**src/rtl/dlfloat_pkg.sv**
```systemverilog
// Shared dlfloat16 constants, sequencer state encoding and the packed operand pair.
package dlfloat_pkg;

  localparam int unsigned DLF_W    = 16;
  localparam logic [15:0] DLF_NAN  = 16'hFFFF;
  localparam logic [15:0] DLF_ZERO = 16'h0000;
  localparam int unsigned DLF_BIAS = 31;

  typedef enum logic [1:0] {
    IDLE  = 2'd0,
    RUN   = 2'd1,
    DRAIN = 2'd2,
    DONE  = 2'd3
  } seq_state_e;

  typedef struct packed {
    logic [DLF_W-1:0] a;
    logic [DLF_W-1:0] b;
  } dlf_pair_t;

endpackage

```
**src/rtl/dlfloat_operand_sequencer_if.sv**
```systemverilog
// Operand input stream and MAC issue stream of the dlfloat operand sequencer.
interface dlfloat_operand_sequencer_if
  import dlfloat_pkg::*;
();

  logic [DLF_W-1:0] data_in;
  logic             in_valid;
  logic             in_ready;
  logic [DLF_W-1:0] a_out;
  logic [DLF_W-1:0] b_out;
  logic             op_valid;
  logic             op_ready;
  logic             acc_clear;
  logic             last;

  // Upstream word source plus MAC consumer.
  modport master (
    output data_in, in_valid, op_ready,
    input  in_ready, a_out, b_out, op_valid, acc_clear, last
  );

  // The sequencer itself.
  modport slave (
    input  data_in, in_valid, op_ready,
    output in_ready, a_out, b_out, op_valid, acc_clear, last
  );

endinterface

```
**src/rtl/dlfloat_pair_fifo.sv**
```systemverilog
// Operand-pair FIFO with wrap-bit pointers; exposes post-update flags and head so the
// owner can register its outputs without an extra cycle of latency.
module dlfloat_pair_fifo
  import dlfloat_pkg::*;
#(
  parameter int unsigned DEPTH = 4
) (
  input  logic      clk,
  input  logic      rst_n,
  input  logic      push_i,
  input  logic      pop_i,
  input  dlf_pair_t wdata_i,
  output logic      full_nxt_o,
  output logic      empty_nxt_o,
  output dlf_pair_t head_nxt_o
);

  localparam int unsigned AW = $clog2(DEPTH);

  dlf_pair_t     mem_q [DEPTH];
  logic [AW:0]   wr_ptr_q, wr_ptr_d;
  logic [AW:0]   rd_ptr_q, rd_ptr_d;

  always_comb begin
    wr_ptr_d    = wr_ptr_q + (AW+1)'(push_i);
    rd_ptr_d    = rd_ptr_q + (AW+1)'(pop_i);
    empty_nxt_o = (wr_ptr_d == rd_ptr_d);
    full_nxt_o  = (wr_ptr_d[AW] != rd_ptr_d[AW]) && (wr_ptr_d[AW-1:0] == rd_ptr_d[AW-1:0]);
    // The word being written this cycle becomes the head when it lands on the next read slot.
    if (push_i && (wr_ptr_q[AW-1:0] == rd_ptr_d[AW-1:0])) head_nxt_o = wdata_i;
    else                                                   head_nxt_o = mem_q[rd_ptr_d[AW-1:0]];
  end

  always_ff @(posedge clk or negedge rst_n) begin
    if (!rst_n) begin
      wr_ptr_q <= '0;
      rd_ptr_q <= '0;
    end else begin
      wr_ptr_q <= wr_ptr_d;
      rd_ptr_q <= rd_ptr_d;
    end
  end

  always_ff @(posedge clk) begin
    if (push_i) mem_q[wr_ptr_q[AW-1:0]] <= wdata_i;
  end

endmodule

```
**src/rtl/dlfloat_operand_sequencer.sv**
```systemverilog
// Pairs a serial A/B dlfloat16 word stream and issues one pair per cycle to the MAC.
// Optional DLF_SPECIAL_DETECT_EN adds a sticky nan_seen flag for pushed 16'hFFFF operands.
module dlfloat_operand_sequencer
  import dlfloat_pkg::*;
#(
  parameter int unsigned DEPTH = 4,
  parameter int unsigned LEN_W = 8
) (
  input  logic                 clk,
  input  logic                 rst_n,
  input  logic                 start,
  input  logic [LEN_W-1:0]     cfg_len,
  dlfloat_operand_sequencer_if.slave bus,
  output logic                 busy,
  output logic                 done
`ifdef DLF_SPECIAL_DETECT_EN
  ,output logic                nan_seen
`endif
);

  seq_state_e       state_q, state_d;
  logic [LEN_W-1:0] len_q, len_d, in_cnt_q, in_cnt_d, out_cnt_q, out_cnt_d;
  logic             phase_q, phase_d;
  logic [DLF_W-1:0] a_hold_q, a_hold_d, a_out_q, a_out_d, b_out_q, b_out_d;
  logic             in_ready_q, in_ready_d, op_valid_q, op_valid_d;
  logic             acc_clear_q, acc_clear_d, last_q, last_d;
  logic             busy_q, busy_d, done_q, done_d;

  logic             accept, push, pop;
  logic             full_nxt, empty_nxt;
  dlf_pair_t        wdata, head_nxt;

  assign accept = (state_q == RUN) && bus.in_valid && in_ready_q;
  assign push   = accept && phase_q;
  assign pop    = op_valid_q && bus.op_ready;
  assign wdata  = '{a: a_hold_q, b: bus.data_in};

  dlfloat_pair_fifo #(.DEPTH(DEPTH)) u_fifo (
    .clk        (clk),
    .rst_n      (rst_n),
    .push_i     (push),
    .pop_i      (pop),
    .wdata_i    (wdata),
    .full_nxt_o (full_nxt),
    .empty_nxt_o(empty_nxt),
    .head_nxt_o (head_nxt)
  );

  // Next-state and next-output logic; outputs are derived from next state so they register cleanly.
  always_comb begin
    state_d   = state_q;
    len_d     = len_q;
    in_cnt_d  = in_cnt_q;
    out_cnt_d = out_cnt_q + LEN_W'(pop);
    phase_d   = phase_q;
    a_hold_d  = a_hold_q;

    unique case (state_q)
      IDLE: begin
        if (start) begin
          len_d     = cfg_len;
          in_cnt_d  = '0;
          out_cnt_d = '0;
          phase_d   = 1'b0;
          state_d   = (cfg_len == '0) ? DONE : RUN;
        end
      end
      RUN: begin
        if (accept) begin
          if (!phase_q) begin
            a_hold_d = bus.data_in;
            phase_d  = 1'b1;
          end else begin
            in_cnt_d = in_cnt_q + LEN_W'(1);
            phase_d  = 1'b0;
          end
        end
        if (in_cnt_d == len_q) state_d = DRAIN;
      end
      DRAIN: begin
        if ((out_cnt_d == len_q) && empty_nxt) state_d = DONE;
      end
      DONE:    state_d = IDLE;
      default: state_d = IDLE;
    endcase

    busy_d      = (state_d != IDLE);
    done_d      = (state_q == DONE);
    in_ready_d  = (state_d == RUN) && !full_nxt && (in_cnt_d < len_d);
    op_valid_d  = ((state_d == RUN) || (state_d == DRAIN)) && !empty_nxt;
    a_out_d     = op_valid_d ? head_nxt.a : DLF_ZERO;
    b_out_d     = op_valid_d ? head_nxt.b : DLF_ZERO;
    acc_clear_d = op_valid_d && (out_cnt_d == '0);
    last_d      = op_valid_d && (out_cnt_d == (len_d - LEN_W'(1)));
  end

  always_ff @(posedge clk or negedge rst_n) begin
    if (!rst_n) begin
      state_q     <= IDLE;
      len_q       <= '0;
      in_cnt_q    <= '0;
      out_cnt_q   <= '0;
      phase_q     <= 1'b0;
      a_hold_q    <= DLF_ZERO;
      in_ready_q  <= 1'b0;
      op_valid_q  <= 1'b0;
      a_out_q     <= DLF_ZERO;
      b_out_q     <= DLF_ZERO;
      acc_clear_q <= 1'b0;
      last_q      <= 1'b0;
      busy_q      <= 1'b0;
      done_q      <= 1'b0;
    end else begin
      state_q     <= state_d;
      len_q       <= len_d;
      in_cnt_q    <= in_cnt_d;
      out_cnt_q   <= out_cnt_d;
      phase_q     <= phase_d;
      a_hold_q    <= a_hold_d;
      in_ready_q  <= in_ready_d;
      op_valid_q  <= op_valid_d;
      a_out_q     <= a_out_d;
      b_out_q     <= b_out_d;
      acc_clear_q <= acc_clear_d;
      last_q      <= last_d;
      busy_q      <= busy_d;
      done_q      <= done_d;
    end
  end

  assign bus.in_ready  = in_ready_q;
  assign bus.op_valid  = op_valid_q;
  assign bus.a_out     = a_out_q;
  assign bus.b_out     = b_out_q;
  assign bus.acc_clear = acc_clear_q;
  assign bus.last      = last_q;
  assign busy          = busy_q;
  assign done          = done_q;

`ifdef DLF_SPECIAL_DETECT_EN
  logic nan_q, nan_d;

  // Sticky until the next accepted start; operands themselves pass through untouched.
  always_comb begin
    nan_d = nan_q;
    if ((state_q == IDLE) && start)                                      nan_d = 1'b0;
    else if (push && ((a_hold_q == DLF_NAN) || (bus.data_in == DLF_NAN))) nan_d = 1'b1;
  end

  always_ff @(posedge clk or negedge rst_n) begin
    if (!rst_n) nan_q <= 1'b0;
    else        nan_q <= nan_d;
  end

  assign nan_seen = nan_q;
`endif

endmodule

```
**src/flat_wrapper.sv**
```systemverilog
// flat-port wrapper written by rule: the top's interface ports become plain ports
module dlfloat_operand_sequencer_flat import dlfloat_pkg::*;
#(
  parameter int unsigned DEPTH = 4,
  parameter int unsigned LEN_W = 8
)
  (clk, rst_n, start, cfg_len, busy, done, bus_data_in, bus_in_valid, bus_op_ready, bus_in_ready, bus_a_out, bus_b_out, bus_op_valid, bus_acc_clear, bus_last);
  dlfloat_operand_sequencer_if bus_i ();
  input  logic clk;
  input  logic rst_n;
  input  logic start;
  input  logic [LEN_W-1:0] cfg_len;
  output logic busy;
  output logic done;
  input wire logic [$bits(bus_i.data_in)-1:0] bus_data_in;
  input wire logic [$bits(bus_i.in_valid)-1:0] bus_in_valid;
  input wire logic [$bits(bus_i.op_ready)-1:0] bus_op_ready;
  output wire logic [$bits(bus_i.in_ready)-1:0] bus_in_ready;
  output wire logic [$bits(bus_i.a_out)-1:0] bus_a_out;
  output wire logic [$bits(bus_i.b_out)-1:0] bus_b_out;
  output wire logic [$bits(bus_i.op_valid)-1:0] bus_op_valid;
  output wire logic [$bits(bus_i.acc_clear)-1:0] bus_acc_clear;
  output wire logic [$bits(bus_i.last)-1:0] bus_last;
  assign bus_i.data_in = bus_data_in;
  assign bus_i.in_valid = bus_in_valid;
  assign bus_i.op_ready = bus_op_ready;
  assign bus_in_ready = bus_i.in_ready;
  assign bus_a_out = bus_i.a_out;
  assign bus_b_out = bus_i.b_out;
  assign bus_op_valid = bus_i.op_valid;
  assign bus_acc_clear = bus_i.acc_clear;
  assign bus_last = bus_i.last;
  dlfloat_operand_sequencer #(.DEPTH(DEPTH), .LEN_W(LEN_W)) u_core (.clk(clk), .rst_n(rst_n), .start(start), .cfg_len(cfg_len), .bus(bus_i), .busy(busy), .done(done));
endmodule
```
**config.mk**
```make
export PLATFORM = ihp-sg13g2
export DESIGN_NAME = dlfloat_operand_sequencer_flat
export DESIGN_NICKNAME = d
export VERILOG_FILES = /design/src/rtl/dlfloat_pkg.sv /design/src/rtl/dlfloat_operand_sequencer_if.sv /design/src/rtl/dlfloat_pair_fifo.sv /design/src/rtl/dlfloat_operand_sequencer.sv /design/src/flat_wrapper.sv
export SDC_FILE = /design/constraint.sdc
export NUM_CORES = 1
export LEC_CHECK = 0
export BUFFER_PORTS_ARGS = -buffer_cell sg13g2_buf_2
export CAP_MARGIN = 20
export CORE_UTILIZATION = 50
export DETAILED_ROUTE_END_ITERATION = 6
export PLACE_DENSITY = 0.71
export SKIP_LAST_GASP = 1
export SYNTH_ARGS = -nofsm -noshare
export SYNTH_HDL_FRONTEND = slang
export SYNTH_SLANG_ARGS = --single-unit
```
**constraint.sdc**
```tcl
create_clock -name clk -period 1.8 [get_ports clk]
set_clock_uncertainty 0.15 [all_clocks]
set_input_delay 0.27 -clock clk [delete_from_list [all_inputs] [get_ports clk]]
set_output_delay 0.27 -clock clk [all_outputs]
set_load 0.005 [all_outputs]
```
==> impl_results.md, run 1 <==
* Status: complete, no violations
* Layout area overhead at 18.2%
* Worst Setup Start Kind: flip-flop
* Post-route cell area at roughly 0.023 mm²
* Area after DPL at 0.0212 mm²
* Die X-Extent at 231 µm
* Via density at just over 6
* Max-fanout violation count at 0
* Via count at 6,958
* Share of layout cells above drive strength 1 at 18.2%
* 1st-pass router iterations at 4
* Largest net degree at the start of global routing at 9
* Clock slew at reported path FFs at 0.03 ns
* IO Count at 67
* Core Region at 0.0377 mm²
* Max Freq at 0.586 GHz
* Avg Inst Size Synth at 21.9 µm²
* Slew @ Worst Pin at about 0.34 ns
* FF-to-FF path depth at 9
* Hold_ws at 0.0388 ns
* Design Power at 13.6 mW
* DP Cell Count at 1,102
* Routed Antenna Nets at 0
* Worst setup path endpoint: u_core.bus.in_ready$_DFF_PN0_
* GRT Residual Overflow at 0
* FP Rows at 51
* Final HPWL DP at 25,400 µm
* WL/cell at 29.8 µm
* Vias in the first global route at ~7,600
* Mapped Area at 0.0192 mm²
* Fillers at about 1,800
* Starting Density at 51.0%
* Drc violations at 0
* Distinct cells, synth at 37
* Synth Warn # at 1
* #FFs+latches synth at approximately 220
* Leading area contributor after synthesis: dfrbpq_1
* RR Endpoint: u_core.bus.in_ready$_DFF_PN0_
* RSZ-0062 raised after global routing: true
* Most area-consuming cells after synthesis: dfrbpq_1 (55%), mux2_1 (15%), mux4_1 (6.3%)
* Slowest CP cell: a221oi_1
* Post-synthesis sequential area ratio at a little over half
* Root Buffer: buf_8
* Max Root-Sink Buffers at 3
* Mapped Cells at 877
* Tap cells at 0
* Critical path's largest stage delay at 0.23 ns
* Die H at 231 µm
* Max VDD drop at 15.7 mV
* Crit-path cells: nor2b_2 -> buf_2 -> nand3_1 -> nor3_1 -> o21ai_1 -> a221oi_1 -> a21oi_1 -> a21o_1 -> and3_1
* Crit path kind: reg -> reg
* P per Cell Area at 597 mW/mm²
* Lkg Pwr at 1080 nW
* CTS tree: built
* IO Port Bufs at 66
* WP data arrival at 1.75 ns
* CTS sink cnt at 215
* Fin crit period at 1.71 ns
* Clock Latency Late Sink at 0.31 ns
* H-tree depth at 2
* Hold Fails Final Rpt at 0
* Initial antenna violation count at 0
* Crit path max fanout at 8
* Final Non-Filler Cells at between 1,000 and 1,500
* Post-synth top area share at 54.8%
* CP required at 1.85 ns
* Max_cap viols at 0
* CTS buffer count at 32
* R2R setup slack at approximately 0.092 ns
* Max Slew Vio Count at 0
* Nets@finish at 1,175
* Setup TNS Final at 0 ns
* Top post-synthesis cells by count: dfrbpq_1 (215), mux2_1 (156), nand2_1 (85)
* First-pass GRT wire length at 53,700 µm
* WL final at between 30,000 and 40,000 µm
* CP endpoint kind: flip-flop
* Antenna diodes at 0
* Crit path launch: u_core.state_q[0]$_DFF_PN0_
* Worst R2R Start: u_core.state_q[0]$_DFF_PN0_
* Final Setup Violations at 0
* Period Utilization, post-route at about 95%
* Die Footprint at 0.0534 mm²
* Count leader, synth: dfrbpq_1
* Gp weighted congestion at 0.491
* Predominant post-synthesis flop cell: dfrbpq_1
* Rel. slew slack at 86.4%
* Initial drt markers at 291
* GRT Total Usage at 8.46%
* HP Class: in -> reg
## worst min-delay path by stage
| stage | from | to | depth (start not counted) |
|---|---|---|---|
| floorplan | u_core.u_fifo.mem_q[3][0]$_DFFE_PP_ | u_core.u_fifo.mem_q[3][0]$_DFFE_PP_ | 1 |
| global placement | u_core.u_fifo.mem_q[2][23]$_DFFE_PP_ | u_core.u_fifo.mem_q[2][23]$_DFFE_PP_ | 1 |
| detailed placement | u_core.u_fifo.mem_q[3][19]$_DFFE_PP_ | u_core.u_fifo.mem_q[3][19]$_DFFE_PP_ | 1 |
| CTS | bus_data_in[12] | u_core.bus.b_out[12]$_DFF_PN0_ | 3 |
| global route | bus_data_in[12] | u_core.bus.b_out[12]$_DFF_PN0_ | 3 |
| finish | bus_data_in[12] | u_core.bus.b_out[12]$_DFF_PN0_ | 3 |
## where the power goes
group          switching, mW  internal, mW
Sequential            0.0926          6.67
Clock                   1.35          2.45
Combinational           1.23          1.76
## worst max-delay path: cells and delay by family, from the launching register on
| kind | cells | cell delay [ns] |
|---|---|---|
| and+or+nand+nor | 4 | 0.53 |
| DFF | 1 | 0.21 |
| AOI/OAI and AO/OA | 4 | 0.58 |
| buffers and inverters | 1 | 0.14 |
## flip-flops by register name, summed over array words and instances, names as in the netlist, 8 cells and up
register,flops
u_core.len_q,8
u_core.a_hold_q,16
u_core.bus.a_out,16
u_core.bus.b_out,16
u_core.in_cnt_q,8
u_core.u_fifo.mem_q,128
u_core.out_cnt_q,8
## cells by family (layout without fill, tap and decap cells)
logic type / after synthesis / after routing / share of synthesized area [%]
xor+xnor: 36 / 36 / 2.72
buf+inv: 124 / 266 / 5.65
other cells: 1 / 128 / 0.0378
mux: 188 / 188 / 21.1
compound gates: 93 / 93 / 5.66
flops: 215 / 215 / 54.8
simple gates: 220 / 220 / 10.1
## metrics by stage
stage / util [%] / worst slack (ns)
after global routing: 60.3 / -0.0387
after global placement: 56.2 / -0.0301
after detailed placement: 56.2 / -0.0472
final: 60.3 / 0.0925
after floorplan: - / 0.0913
after CTS: 59.9 / 0.00175
## routing by layer
layer	vias to the layer above	track usage (%)	routed length, µm
Metal2	3204	20.8	18100
Metal4	0	0.0486	575
Metal5	-	0	0
Metal1	3659	-	-
Metal3	95	13.7	15400
## cells in the final DEF, fill, tap and decap left out, types with 2 or more instances in the layout
cell,count
dfrbpq_1,214
mux2_1,156
tiehi,128
buf_2,93
buf_1,85
nand2_1,84
a21oi_2,32
mux4_1,32
buf_16,29
inv_1,24
nor2_1,24
o21ai_1,23
xnor2_1,22
nor3_1,21
a21oi_1,18
buf_8,18
nand3_1,17
buf_4,17
xor2_1,14
and2_1,13
nand4_1,9
a221oi_1,8
and3_1,7
a22oi_1,6
nor4_2,6
a21o_1,6
nand2b_1,6
nor2b_1,5
nor2_2,4
nand3b_1,4
nor4_1,4
or2_1,3
nor3_2,3
or3_1,2
## area by class of cell
| cell class | count | area (µm²) | share of cell area (%) |
|---|---|---|---|
| tie | 128 | 929 | 4.09 |
| multi-input combinational | 537 | 7670 | 33.8 |
| clock inverter | 1 | 5.44 | 0.0240 |
| inverter | 23 | 125 | 0.551 |
| timing repair buffer | 209 | 2060 | 9.07 |
| clock buffer | 33 | 1390 | 6.11 |
| sequential | 215 | 10500 | 46.4 |
## repair_timing
action                     CTS  global route
setup endpoints to repair    0            42
resized for setup            0            21
hold endpoints to repair     0             0
setup buffers                0            10
hold buffers                 0             0
Note: power is estimated with default switching activity, not from simulation.
==> run 2, diff against run 1 <==
clock period = 1.7 ns   (was 1.8 ns; I/O delays follow)
==> impl_results.md, run 2 (synthesis results as in run 1) <==
* Initial antenna violation count at 0
* Clock slew at reported path FFs at 0.03 ns
* CTS tree: built
* CP dominant cell by count: nand4_1
* Drc violations at 0
* Metal3 Use GR at 13.5%
* CP top delay family: simple AND/OR/NAND/NOR gates
* Crit-path cells: nand4_1 -> buf_4 -> nor4_2 -> buf_2 -> buf_1 -> nand2_1 -> a22oi_1 -> o21ai_1 -> a21oi_1 -> nand4_1 -> and3_1
* Crit path kind: reg -> reg
* IO Port Bufs at 66
* Final HPWL DP at between 20,000 and 30,000 µm
* HP Class: in -> reg
* Fin crit period at 1.68 ns
* Hold Fails Final Rpt at 0
* Core Region at 0.0377 mm²
* # hold bufs at CTS at 0
* Layout area overhead at 22.0%
* IO Count at 67
* Root Buffer: buf_8
* GR Layer Usage Metal2 at around a fifth
* Final core occ at 62.2%
* Final Setup Violations at 0
* RSZ-0062 raised after global routing: true
* Max Freq at roughly 0.6 GHz
* Share of layout cells above drive strength 1 at roughly a fifth
* WP data arrival at 1.73 ns
* CTS sink cnt at 215
* FP Rows at 51
* CP endpoint kind: flip-flop
* Via count at 7,071
* Period Utilization, post-route at 99.1%
* Die H at roughly 230 µm
* GRT Residual Overflow at 0
* Largest net degree at the start of global routing at 9
* Max Root-Sink Buffers at 3
* Tap cells at 0
* H-tree depth at 2
* GRT busiest layer: Metal2
* CTS buffer count at 32
* 1st-pass router iterations at 4
* Rel. slew slack at between 80% and 90%
* Die Footprint at 0.0534 mm²
* Routed Antenna Nets at 0
* Vias in the first global route at 7,520
* Max_cap viols at 0
* Grt Metal4 use at 0.0486%
* Clock Latency Late Sink at approximately 0.31 ns
* Via density at roughly 5.9
* Commonest non-fill, non-tap cell in the layout: dfrbpq_1
* WL final at approximately 35,000 µm
* Worst Setup Start Kind: flip-flop
* Die X-Extent at roughly 230 µm
* Gp weighted congestion at 0.485
* Status: complete, no violations
* Design Power at 14.7 mW
* Starting Density at between 50 and 60%
* Largest register FFs at 128
* Commonest cells after routing, fill and taps aside: dfrbpq_1 (212), mux2_1 (156), tiehi (128)
* Max-fanout violation count at 0
* Max VDD drop at roughly 10 mV
* P per Cell Area at 629 mW/mm²
* Lkg Pwr at 1050 nW
* Max Slew Vio Count at 0
* Antenna diodes at 0
* Slew @ Worst Pin at 0.350 ns
* Crit path max fanout at 5
* First-pass GRT wire length at 53,400 µm
* Slowest CP cell: dfrbpq_2
* CP required at between 1.5 and 2 ns
* Critical path's largest stage delay at 0.20 ns
* GRT Total Usage at 8.47%
* Nets@finish at 1,230
* WP buf/inv at 3
* Initial drt markers at 340
* WL/cell at 28.9 µm
==> run 2: layout make-up <==
class | instances | area, µm²
Sequential cell | 215 | 10500
Fill cell | 1818 | 14200
Clock buffer | 33 | 1390
Timing Repair Buffer | 264 | 2790
Multi-Input combinational cell | 537 | 7670
Clock inverter | 1 | 5.44
Tie cell | 128 | 929
Inverter | 23 | 125
==> run 2: worst min-delay path: stages <==
cell and delay [ns]:
buf_2 0.09, nand2_1 0.05, a21oi_2 0.05
==> run 2: where the power goes <==
group | internal (mW) | total [mW] | switching [mW]
logic | 2.15 | 3.55 | 1.40
registers | 7.06 | 7.15 | 0.0861
clock network | 2.60 | 4.04 | 1.44
total | 11.8 | 14.7 | 2.93
==> run 2: worst paths after layout <==
path / startpoint / end / slack (ns) / depth (start not counted)
min in group asynchronous: rst_n / u_core.bus.b_out[7]$_DFF_PN0_ / 0.03 / 1
setup / recovery: u_core.bus.in_ready$_DFF_PN0_ / u_core.bus.in_ready$_DFF_PN0_ / 0.02 / 11
max in group asynchronous: rst_n / u_core.in_cnt_q[1]$_DFF_PN0_ / 0.90 / 3
hold reg to reg: u_core.u_fifo.mem_q[2][28]$_DFFE_PP_ / u_core.u_fifo.mem_q[2][28]$_DFFE_PP_ / 0.16 / 1
hold / removal: bus_data_in[4] / u_core.bus.b_out[4]$_DFF_PN0_ / 0.02 / 3
setup reg to reg: u_core.bus.in_ready$_DFF_PN0_ / u_core.bus.in_ready$_DFF_PN0_ / 0.02 / 11
==> run 2: repair_timing <==
action	in CTS	in global routing
setup endpoints to repair	67	95
pin swaps	5	26
setup buffers	11	21
resized for setup	4	35
==> run 2: layer usage <==
metal	up-vias	share of wire, %	wire length (µm)
Metal1	3789	-	-
Metal2	3196	54	18700
Metal3	86	44	15400
Metal4	0	1.5	522
Metal5	-	0	0
==> run 2: stage by stage <==
stage / cell area (µm²) / cells / hold WS (ns) / worst slack [ns] / setup TNS, ns
2_1_floorplan: 20100 / 1004 / 0.149 / 0.00626 / 0
3_3_place_gp: 21600 / 1136 / 0.158 / -0.0882 / -2.34
3_5_place_dp: 21600 / 1136 / 0.159 / -0.0960 / -2.98
4_1_cts: 23000 / 1181 / 0.00836 / 0.00313 / 0
5_1_grt: 23400 / 1201 / 0.00581 / -0.0793 / -1.52
6_report: 23400 / 1201 / 0.0218 / 0.0151 / 0
==> run 3, diff against run 2 <==
CTS_CLUSTER_SIZE = 5   (was not set)
REMOVE_ABC_BUFFERS = 1   (was not set)
==> impl_results.md, run 3 (synthesis results as in run 1) <==
* CP dominant cell by count: a221oi_1
* HP Class: in -> reg
* Area after DPL at 0.0215 mm²
* Fillers at 1,734
* Hold Fails Final Rpt at 0
* Nets@finish at between 1,000 and 1,500
* GRT Residual Overflow at 0
* H-tree depth at 3
* CP endpoint kind: flip-flop
* Rel. slew slack at 86.8%
* Drc violations at 0
* Clock slew at reported path FFs at 0.02 ns
* CTS sink cnt at between 200 and 250
* Die X-Extent at between 200 and 250 µm
* RSZ-0062 raised after global routing: true
* Routed Antenna Nets at 0
* R2R setup slack at -0.04 ns
* Clock Latency Late Sink at 0.31 ns
* Post-route cell area at roughly 0.024 mm²
* WL final at around 35,000 µm
* CTS buffer count at 52
* Crit path max fanout at 5
* Period Utilization, post-route at 102%
* Core Region at 0.0377 mm²
* Initial drt markers at between 200 and 300
* Initial antenna violation count at 0
* Max-fanout violation count at 0
* Final worst slack at -0.0413 ns
* Root Buffer: buf_8
* Via count at 7,240
* Lkg Pwr at 1030 nW
* Gp weighted congestion at 0.495
* Fin crit period at ~1.7 ns
* Max Root-Sink Buffers at 3
* IO Port Bufs at 66
* Die Footprint at 0.0534 mm²
* Final Setup Violations at 30
* Status: finished with violations
* Worst Setup Start Kind: flip-flop
* Largest register FFs at 128
* GRT Total Usage at 8.54%
* Layout area overhead at 26.5%
* Vias in the first global route at 7,755
* Critical path's largest stage delay at 0.27 ns
* Failing checks: negative setup slack
* Switching part of the total power at 19.3%
* Clk pwr share at a little under two fifths
* Antenna diodes at 0
* Sequential share of power at 42.6%
* Share of layout cells above drive strength 1 at 19.6%
* Tap cells at 0
* Slowest CP cell: nor4_2
* Max VDD drop at 14.4 mV
* Combinational share of power at 20.2%
* Hold_ws at 0.0217 ns
* Commonest cells after routing, fill and taps aside: dfrbpq_1 (212), mux2_1 (156), tiehi (128)
* Die H at 231 µm
* Final HPWL DP at 25,100 µm
* Largest net degree at the start of global routing at 9
* NetSw at 3.24 mW
* P per Cell Area at 692 mW/mm²
* IO Count at between 60 and 70
* Max_cap viols at 0
* WL/cell at 28.4 µm
* CP required at 1.75 ns
* Crit-path cells: nand4_1 -> buf_4 -> nor4_2 -> buf_1 -> nor4_1 -> a221oi_1 -> nor2_1 -> a21o_1 -> a221oi_1 -> and3_1
* Starting Density at 51.0%
* FP Rows at 51
* WP data arrival at 1.79 ns
* Internal power at 13.6 mW
* Slew @ Worst Pin at 0.331 ns
* Max Slew Vio Count at 0
* Via density at between 5 and 6
* Max Freq at 0.574 GHz
* Crit path kind: reg -> reg
* Commonest non-fill, non-tap cell in the layout: dfrbpq_1
* 1st-pass router iterations at 4
* CTS tree: built
* First-pass GRT wire length at 54,000 µm
## run 3: changes by cell type in the layout (fill, tap and decap cells not counted), moves of 3 or more
cell,delta
nor2_2,-3
buf_1,+6
nor4_2,+3
buf_8,-4
buf_2,-7
buf_16,+19
nor4_1,-3
dlygate4sd3_1,+7
nor2_1,+3
## run 3: worst max-delay path, delay by kind of cell, from the launching register on
| family | cells | cell delay (ns) |
|---|---|---|
| AO/OA/AOI/OAI | 3 | 0.38 |
| buffers and inverters | 2 | 0.24 |
| AND/OR/NAND/NOR | 5 | 0.64 |
| flip-flops | 1 | 0.20 |
## run 3: worst paths after layout
| kind | start | end | cells after the start |
|---|---|---|---|
| worst max-delay path | u_core.bus.in_ready$_DFF_PN0_ | u_core.bus.in_ready$_DFF_PN0_ | 10 |
| worst min-delay path | bus_data_in[3] | u_core.bus.b_out[3]$_DFF_PN0_ | 3 |
| worst max register to register | u_core.bus.in_ready$_DFF_PN0_ | u_core.bus.in_ready$_DFF_PN0_ | 10 |
| worst min register to register | u_core.u_fifo.mem_q[2][10]$_DFFE_PP_ | u_core.u_fifo.mem_q[2][10]$_DFFE_PP_ | 1 |
| max in group asynchronous | rst_n | u_core.bus.b_out[12]$_DFF_PN0_ | 3 |
| min in group asynchronous | rst_n | u_core.bus.a_out[9]$_DFF_PN0_ | 1 |
## run 3: final cells by class
class                           instances  area [µm²]  share of cell area [%]
Timing Repair Buffer                  261        2650                    10.9
Sequential cell                       215       10500                    43.3
Tie cell                              128         929                    3.82
Inverter                               23         125                   0.515
Clock buffer                           57        2390                    9.83
Multi-Input combinational cell        537        7680                    31.6
## run 3: stage by stage
stage | std cells | worst slack (ns) | TNS, ns | power (mW) | utilization (%)
global placement | 1138 | -0.111 | -2.01 | 10.4 | 57.0
global route | 1221 | -0.170 | -3.56 | 17.3 | 64.6
detailed placement | 1138 | -0.132 | -3.23 | 10.4 | 57.0
CTS | 1212 | -0.0379 | -0.663 | 16.8 | 64.2
finish | 1221 | -0.0413 | -0.330 | 16.8 | 64.6
floorplan | 903 | -1.78 | -131.29 | 9.81 | -
## run 3: metal layers
| metal | track usage, % | wire length [µm] | vias to the layer above |
|---|---|---|---|
| Metal1 | - | - | 3827 |
| Metal2 | 21.1 | 18800 | 3316 |
| Metal3 | 13.8 | 15200 | 97 |
| Metal4 | 0 | 625 | 0 |
| Metal5 | 0 | 0 | - |
## run 3: repair_timing
action,4_1_cts,5_1_grt
pin swaps,10,13
resized for setup,18,11
hold buffers,6,1
endpoints found under the hold margin,6,1
gates cloned,0,0
setup buffers,11,8
endpoints found under the setup margin,51,52
## run 3: power groups by stage
stage / Clock, mW / Combinational, mW / Sequential, mW
6_report: 6.25 / 3.40 / 7.16
3_5_place_dp: 0 / 3.17 / 7.21
3_3_place_gp: 0 / 3.15 / 7.21
5_1_grt: 6.49 / 3.60 / 7.18
4_1_cts: 6.28 / 3.34 / 7.16
2_1_floorplan: 0 / 2.58 / 7.23
